===== src/rtl/fifo_burst_writer_pkg.sv =====
// Shared definitions for the FIFO write-side burst producer.
// Defaults match the companion async FIFO package.
package fifo_burst_writer_pkg;

    typedef enum logic {
        IDLE = 1'b0,
        PUSH = 1'b1
    } state_t;

    localparam int FIFO_DATA_WIDTH = 8;
    localparam int FIFO_MAX_BYTES  = 2;

    // Bits needed to index 'value' distinct codes (0 .. value-1).
    function automatic int clog2(input int value);
        int r;
        int v;
        r = 0;
        v = value - 1;
        while (v > 0) begin
            r = r + 1;
            v = v >> 1;
        end
        return r;
    endfunction

endpackage


===== src/rtl/fifo_burst_writer.sv =====
// Accepts a multi-byte word over valid/ready and writes it LSB-first into the
// async FIFO write port, one byte per cycle, stalling on wfull.
module fifo_burst_writer
    import fifo_burst_writer_pkg::*;
#(
    parameter int DATA_WIDTH = FIFO_DATA_WIDTH,
    parameter int MAX_BYTES  = FIFO_MAX_BYTES,
    parameter int LEN_W      = clog2(MAX_BYTES + 1)
) (
    input  logic                            wclk,
    input  logic                            wrst_n,
    input  logic                            in_valid,
    input  logic [DATA_WIDTH*MAX_BYTES-1:0] in_data,
    input  logic [LEN_W-1:0]                in_len,
    output logic                            in_ready,
    input  logic                            wfull,
    output logic                            winc,
    output logic [DATA_WIDTH-1:0]           wdata,
    output logic                            busy,
    output logic                            done,
    output logic                            len_err
);

    localparam int WORD_W = DATA_WIDTH * MAX_BYTES;
    localparam int CNT_W  = clog2(MAX_BYTES + 1);

    state_t            state_q, state_n;
    logic [WORD_W-1:0] shift_q, shift_n;
    logic [CNT_W-1:0]  rem_q,   rem_n;
    logic              done_n;
    logic              len_err_n;
    logic [CNT_W-1:0]  len_eff;
    logic              accept;
    logic              last_byte;
    int                len_in;

    assign last_byte = (rem_q == CNT_W'(1));
    assign winc      = (state_q == PUSH) && !wfull;
    assign wdata     = shift_q[DATA_WIDTH-1:0];
    assign in_ready  = (state_q == IDLE) || ((state_q == PUSH) && last_byte && !wfull);
    assign busy      = (state_q == PUSH);
    assign accept    = in_valid && in_ready;

    always_comb begin
        len_in  = int'(in_len);
        len_eff = CNT_W'((len_in > MAX_BYTES) ? MAX_BYTES : len_in);
    end

    always_comb begin
        state_n   = state_q;
        shift_n   = shift_q;
        rem_n     = rem_q;
        done_n    = 1'b0;
        len_err_n = 1'b0;

        if (winc) begin
            shift_n = shift_q >> DATA_WIDTH;
            rem_n   = rem_q - CNT_W'(1);
            if (last_byte) begin
                done_n  = 1'b1;
                state_n = IDLE;
            end
        end

        // A word accepted on the last byte's edge reloads with no bubble.
        if (accept) begin
            if (len_eff == '0) begin
                len_err_n = 1'b1;
            end else begin
                shift_n = in_data;
                rem_n   = len_eff;
                state_n = PUSH;
            end
        end
    end

    always_ff @(posedge wclk or negedge wrst_n) begin
        if (!wrst_n) begin
            state_q <= IDLE;
            shift_q <= '0;
            rem_q   <= '0;
            done    <= 1'b0;
            len_err <= 1'b0;
        end else begin
            state_q <= state_n;
            shift_q <= shift_n;
            rem_q   <= rem_n;
            done    <= done_n;
            len_err <= len_err_n;
        end
    end

endmodule


===== config.mk =====
export PLATFORM = ihp-sg13g2
export DESIGN_NAME = fifo_burst_writer
export DESIGN_NICKNAME = d
export VERILOG_FILES = /design/src/rtl/fifo_burst_writer_pkg.sv /design/src/rtl/fifo_burst_writer.sv
export SDC_FILE = /design/constraint.sdc
export NUM_CORES = 1
export LEC_CHECK = 0
export ABC_AREA = 0
export BUFFER_PORTS_ARGS = -buffer_cell sg13g2_buf_1
export CORE_AREA = 18 18 81 84
export CTS_CLUSTER_SIZE = 4
export DETAILED_ROUTE_END_ITERATION = 10
export DIE_AREA = 0 0 99 102
export PLACE_DENSITY_LB_ADDON = 0.25
export SLEW_MARGIN = 30
export SYNTH_ARGS = -nofsm -noshare
export SYNTH_HDL_FRONTEND = slang
export SYNTH_SLANG_ARGS = --single-unit

===== constraint.sdc =====
create_clock -name wclk -period 1.22 [get_ports wclk]
set_input_delay 0.122 -clock wclk [delete_from_list [all_inputs] [get_ports wclk]]
set_output_delay 0.122 -clock wclk [all_outputs]
set_load 0.02 [all_outputs]

# --- Yosys cells after proc, flatten, opt, wreduce, memory -nomap -nowiden ---
# Cells that the tools add are included.
word_totals:
  regBits: 21
  out_inout_bits: 13
  elab_cells: 31
op_classes:
  add_sub_neg: 1
  order_cmp: 1
  eq_ne: 1
  muxes: 15
  bitwise_logic: 1
  n_reduce_logical: 7
op_table:
  columns: ["operator", "count"]
  rows:
  - ["16-bit two-way mux", 3]
  - ["1-bit two-way mux", 8]
  - ["2-bit two-way mux", 4]
  - ["1-bit logical AND", 4]
  - ["2-bit by 1-bit equality test with 1-bit output (second input constant)", 1]
  - ["2-bit greater-than comparator (second input constant)", 1]
  - ["2-bit logical NOT", 1]
  - ["2-bit by 1-bit subtractor with 2-bit output (second input constant)", 1]
  - ["1-bit logical NOT", 1]
  - ["1-bit logical OR", 1]
  - ["1-bit inverter", 1]

# --- Depth between registers and ports, before layout ---
logic_depth:
  depth_word: 6
  ltp_mapped: 6
  ltp_nobuf: 4

# --- Worst setup path before layout ---
# OpenSTA, ideal clock, no wires.
synth_path:
  kind: "reg-to-reg"
  start: "reg rem_q[1]"
  end: "reg shift_q[4]"
  arrival_time_ns: 1.086
  path_slack_ns: 0.012
  stages_incl_launch_ff: 7
  path_buffers: 2
  synth_period_minus_slack_ns: 1.208
  cell_sequence: "dfrbpq_1 > nand2b_2 > o21ai_1 > nor2b_2 > buf_8 > buf_16 > mux2_1"
synth_between:
  elab_chain_len: 6
synth_rtl:
  columns: ["element", "line", "text"]
  rows:
  - ["start, declared", "fifo_burst_writer.sv:29", "logic [CNT_W-1:0] rem_q, rem_n;"]
  - ["start signal, assigned", "fifo_burst_writer.sv:87", "rem_q <= rem_n;"]
  - ["2-bit by 1-bit equality test with 1-bit output", "fifo_burst_writer.sv:37", "assign last_byte = (rem_q == CNT_W'(1));"]
  - ["1-bit logical AND (2 in a row)", "fifo_burst_writer.sv:40", "assign in_ready = (state_q == IDLE) || ((state_q == PUSH) && last_byte && !wfull);"]
  - ["1-bit logical OR", "fifo_burst_writer.sv:40", null]
  - ["named net in_ready", "fifo_burst_writer.sv:15", "output logic in_ready,"]
  - ["1-bit logical AND", "fifo_burst_writer.sv:42", "assign accept = in_valid && in_ready;"]
  - ["16-bit two-way mux", "fifo_burst_writer.sv:66", "if (accept) begin"]
  - ["end signal, assigned", "fifo_burst_writer.sv:86", "shift_q <= shift_n;"]
  - ["end, declared", "fifo_burst_writer.sv:28", "logic [WORD_W-1:0] shift_q, shift_n;"]
# The timed path passes the listed nets, and every way through them passes these cells.

# --- Final worst setup path ---
layout_path:
  start: "reg rem_q[1]"
  end: "reg shift_q[6]"
layout_between:
  elab_chain_len: 6
layout_rtl:
  columns: ["element", "line"]
  rows:
  - ["2-bit by 1-bit equality test with 1-bit output", "fifo_burst_writer.sv:37"]
  - ["1-bit logical AND (2 in a row)", "fifo_burst_writer.sv:40"]
  - ["1-bit logical OR", "fifo_burst_writer.sv:40"]
  - ["1-bit logical AND", "fifo_burst_writer.sv:42"]
  - ["16-bit two-way mux", "fifo_burst_writer.sv:66"]
# No other way between the ends.

==> results_tabular.tex <==
\begin{tabular}{lr}
\hline
Metric & Value \\
\hline
\multicolumn{2}{l}{\textbf{Outcome}} \\
\quad Outcome & finished clean \\
\multicolumn{2}{l}{\textbf{Worst setup path}} \\
\quad Startpoint Class & flop \\
\quad WS Path Type & reg2reg \\
\quad CP max stage delay & roughly 0.22 ns \\
\quad Series of cell instances along the critical path & nand2b\_2, o21ai\_1, nor2b\_2, buf\_1, mux2\_2 \\
\quad Worst endpoint data arrival time & $\sim$1.2 ns \\
\quad FF-to-FF setup slack & roughly 0.11 ns \\
\quad Crit path required time & 1.30 ns \\
\quad Category of the worst setup path capture point & flop \\
\quad Cell with the largest stage delay on the worst path & mux2\_2 \\
\quad Biggest fanout along the worst timing path & 6 \\
\multicolumn{2}{l}{\textbf{Timing}} \\
\quad Post-layout min period & between 1 and 1.5 ns \\
\quad Clock Skews & 0.00257 ns \\
\quad Final hold violation count & 0 \\
\quad Relative slew margins & 0.909 \\
\quad Slew @ Worst Pin & roughly 0.23 ns \\
\quad Pins Over Slew Limit & 0 \\
\quad Unrepaired setup endpoints after global routing & no \\
\quad Total negative slack for setup checks & 0 ns \\
\quad Period utilization & 0.913 \\
\quad Final count of negative-setup-slack endpoints & 0 \\
\quad Max Fclk & about 900 MHz \\
\quad Number of max-fanout violations in the final report & 0 \\
\multicolumn{2}{l}{\textbf{CTS}} \\
\quad Post-cts resize count & 0 \\
\quad Clock latency on the worst-skew pair & around 0.19 ns \\
\quad Count of hold buffers inserted by post-cts repair & 0 \\
\quad Clock Path Buffers & 2 \\
\quad H-tree depth & 2 \\
\quad CTS tree & built \\
\quad CTS buffer count & 5 \\
\quad Setup Fix Bufs, Post-CTS & 0 \\
\quad Post-CTS clock slew at the launch and capture registers of the worst setup and hold paths & 0.06 ns \\
\quad CTS root buf & buf\_2 \\
\quad Clock sink total & 21 \\
\multicolumn{2}{l}{\textbf{Power and ir drop}} \\
\quad Worst IR Drop VDD & 4.38 mV \\
\quad Gate power share & 0.281 \\
\quad Leakage power & roughly 130 nW \\
\quad Sw power & around 470 uW \\
\quad Switch share & 0.222 \\
\quad Power Internal & 1.65 mW \\
\quad Power per standard cell area & around 1000 mW/mm\^{}2 \\
\quad Part of the total power dissipated in sequential elements & 0.607 \\
\quad Clk network pwr share & 0.112 \\
\multicolumn{2}{l}{\textbf{Flow run}} \\
\quad Max-Cap Viols & 0 \\
\multicolumn{2}{l}{\textbf{Route}} \\
\quad Via total after detailed routing & roughly 650 \\
\quad Ratio of routed vias to standard cells & about 5.3 \\
\quad Pre-antenna DRT Iters & 4 \\
\quad DRT antenna net count & 0 \\
\quad Aggregate routed wire length & around 2900 um \\
\quad DR iter-0 viols & 13 \\
\quad WL per Instance & between 20 and 25 um \\
\quad \# DRC & 0 \\
\multicolumn{2}{l}{\textbf{GRT}} \\
\quad Via count of the first global-routing pass & 734 \\
\quad Global-route wire length before repair & between 4000 and 5000 um \\
\quad Largest net degree at the start of global routing & 9 \\
\quad Remaining global-route overflow & 0 \\
\quad Number of antenna violations at the first check in global routing & 0 \\
\quad Global Route Usage Sum & 0.0446 \\
\multicolumn{2}{l}{\textbf{Final layout}} \\
\quad Share of layout cells above drive strength 1 & 0.122 \\
\quad Diodes inserted & 0 \\
\quad Final Util & 0.527 \\
\quad Net count reported at finish & around 140 \\
\quad Layout Area Growth over Synthesis & 13.0\% \\
\quad Post-route cell area & 0.00211 mm\^{}2 \\
\multicolumn{2}{l}{\textbf{Logic synthesis}} \\
\quad Register bit count reported by yosys & 21 \\
\quad Post-Syn Area per Cell & $\sim$23 um\^{}2 \\
\quad Summed instance area of the synthesized netlist & $\sim$0.0019 mm\^{}2 \\
\quad Net count after synthesis & 105 \\
\quad Warning count from the yosys run & 1 \\
\quad Number of distinct library cells after synthesis & 19 \\
\quad Number of instances in the synthesized netlist & between 80 and 90 \\
\quad Fraction of the yosys area taken by sequential cells & 0.550 \\
\multicolumn{2}{l}{\textbf{Placed design}} \\
\quad DP Wirelength & 2350 um \\
\quad Final weighted congestion in routability-driven placement & 0.459 \\
\quad Placed Instance Area & $\sim$0.0021 mm\^{}2 \\
\quad Count of input and output buffers & 34 \\
\multicolumn{2}{l}{\textbf{Floorplanning}} \\
\quad Die Outline Area & just over 0.01 mm\^{}2 \\
\quad Chip width & 99 um \\
\quad Tapcells inserted & 0 \\
\quad Number of top-level pins & 35 \\
\quad Initial Utilization & 0.466 \\
\quad Area of the core & 0.00401 mm\^{}2 \\
\quad Height of the die & about 100 um \\
\quad Cell Rows & 17 \\
\multicolumn{2}{l}{\textbf{Min path}} \\
\quad Worst hold-check path type & in2reg \\
\hline
\end{tabular}
==> cell usage after synthesis <==
master | n | area (um^2)
dfrbpq_1 | 21 | 1030
mux2_1 | 18 | 327
and2_1 | 10 | 90.7
buf_1 | 10 | 72.6
mux2_2 | 6 | 120
nor2_1 | 3 | 21.8
o21ai_1 | 2 | 18.1
xor2_1 | 2 | 29.0
a21o_1 | 1 | 12.7
a21oi_1 | 1 | 9.07
and3_1 | 1 | 12.7
buf_16 | 1 | 45.4
buf_8 | 1 | 23.6
inv_1 | 1 | 5.44
nand2_1 | 1 | 7.26
nand2b_1 | 1 | 9.07
nand2b_2 | 1 | 14.5
nand3_1 | 1 | 9.07
nor2b_2 | 1 | 12.7
==> worst paths after layout <==
path | startpoint | to | depth (start not counted)
min in group asynchronous | wrst_n | shift_q[14] | 1
max reg2reg | rem_q[1] | shift_q[6] | 5
max in group asynchronous | wrst_n | shift_q[1] | 2
min reg2reg | rem_q[0] | done | 2
max | rem_q[1] | shift_q[6] | 5
min | in_data[14] | shift_q[14] | 2
==> final cells by class <==
type                            instances  area, um^2
Clock buffer                            5        45.4
Multi-Input combinational cell         49         693
Inverter                                1        5.44
Fill cell                             232        1900
Clock inverter                          3        16.3
Timing Repair Buffer                   44         323
Sequential cell                        21        1030
==> flip-flops by register name, indices dropped and copies added, names as in the netlist <==
signal	cells
shift_q	16
rem_q	2
busy	1
done	1
len_err	1
==> critical path, delay by kind of cell (launching register included) <==
kind / cells / cell delay [ns]
muxes: 1 / 0.22
DFF: 1 / 0.20
buffers and inverters: 1 / 0.19
AOI/OAI and AO/OA: 1 / 0.11
and+or+nand+nor: 2 / 0.28
==> cells in the final DEF, fill, tap and decap left out <==
cell / n
buf_1: 42
dfrbpq_1: 21
mux2_1: 18
and2_1: 10
buf_2: 7
mux2_2: 6
inv_1: 4
nor2_1: 3
o21ai_1: 2
xor2_1: 2
nand2b_1: 1
nand2b_2: 1
nor2b_2: 1
nand3_1: 1
and3_1: 1
a21oi_1: 1
a21o_1: 1
nand2_1: 1
==> cells by family (layout without fill, tap and decap cells) <==
| logic type | Yosys count | after routing | synth area share |
|---|---|---|---|
| DFF | 21 | 21 | 0.550 |
| AOI/OAI and AO/OA | 4 | 4 | 0.0214 |
| muxes | 24 | 24 | 0.239 |
| and+or+nand+nor | 19 | 19 | 0.0951 |
| xor gates and xnor gates | 2 | 2 | 0.0155 |
| buffers and inverters | 13 | 53 | 0.0786 |
==> metal layers <==
layer   routed length (um)  track usage
Metal2                1750        0.116
Metal4                   0            0
Metal3                1170       0.0673
Metal5                   0            0
==> power groups by stage <==
stage / registers (mW) / logic, mW / clock network (mW)
6_report: 1.29 / 0.596 / 0.237
5_1_grt: 1.30 / 0.647 / 0.285
4_1_cts: 1.29 / 0.609 / 0.249
3_5_place_dp: 1.31 / 0.603 / 0
3_3_place_gp: 1.30 / 0.596 / 0
2_1_floorplan: 1.30 / 0.508 / 0
==> through the flow <==
step / hold slack, ns / std cells / power, mW / setup slack [ns]
6_report: 0.111 / 123 / 2.12 / 0.106
5_1_grt: 0.0755 / 123 / 2.23 / 0.0359
4_1_cts: 0.0947 / 123 / 2.15 / 0.0989
3_5_place_dp: 0.298 / 115 / 1.91 / 0.119
3_3_place_gp: 0.292 / 115 / 1.90 / 0.149
2_1_floorplan: 0.219 / 83 / 1.81 / 0.0123
(Power assumes the default switching activity.)
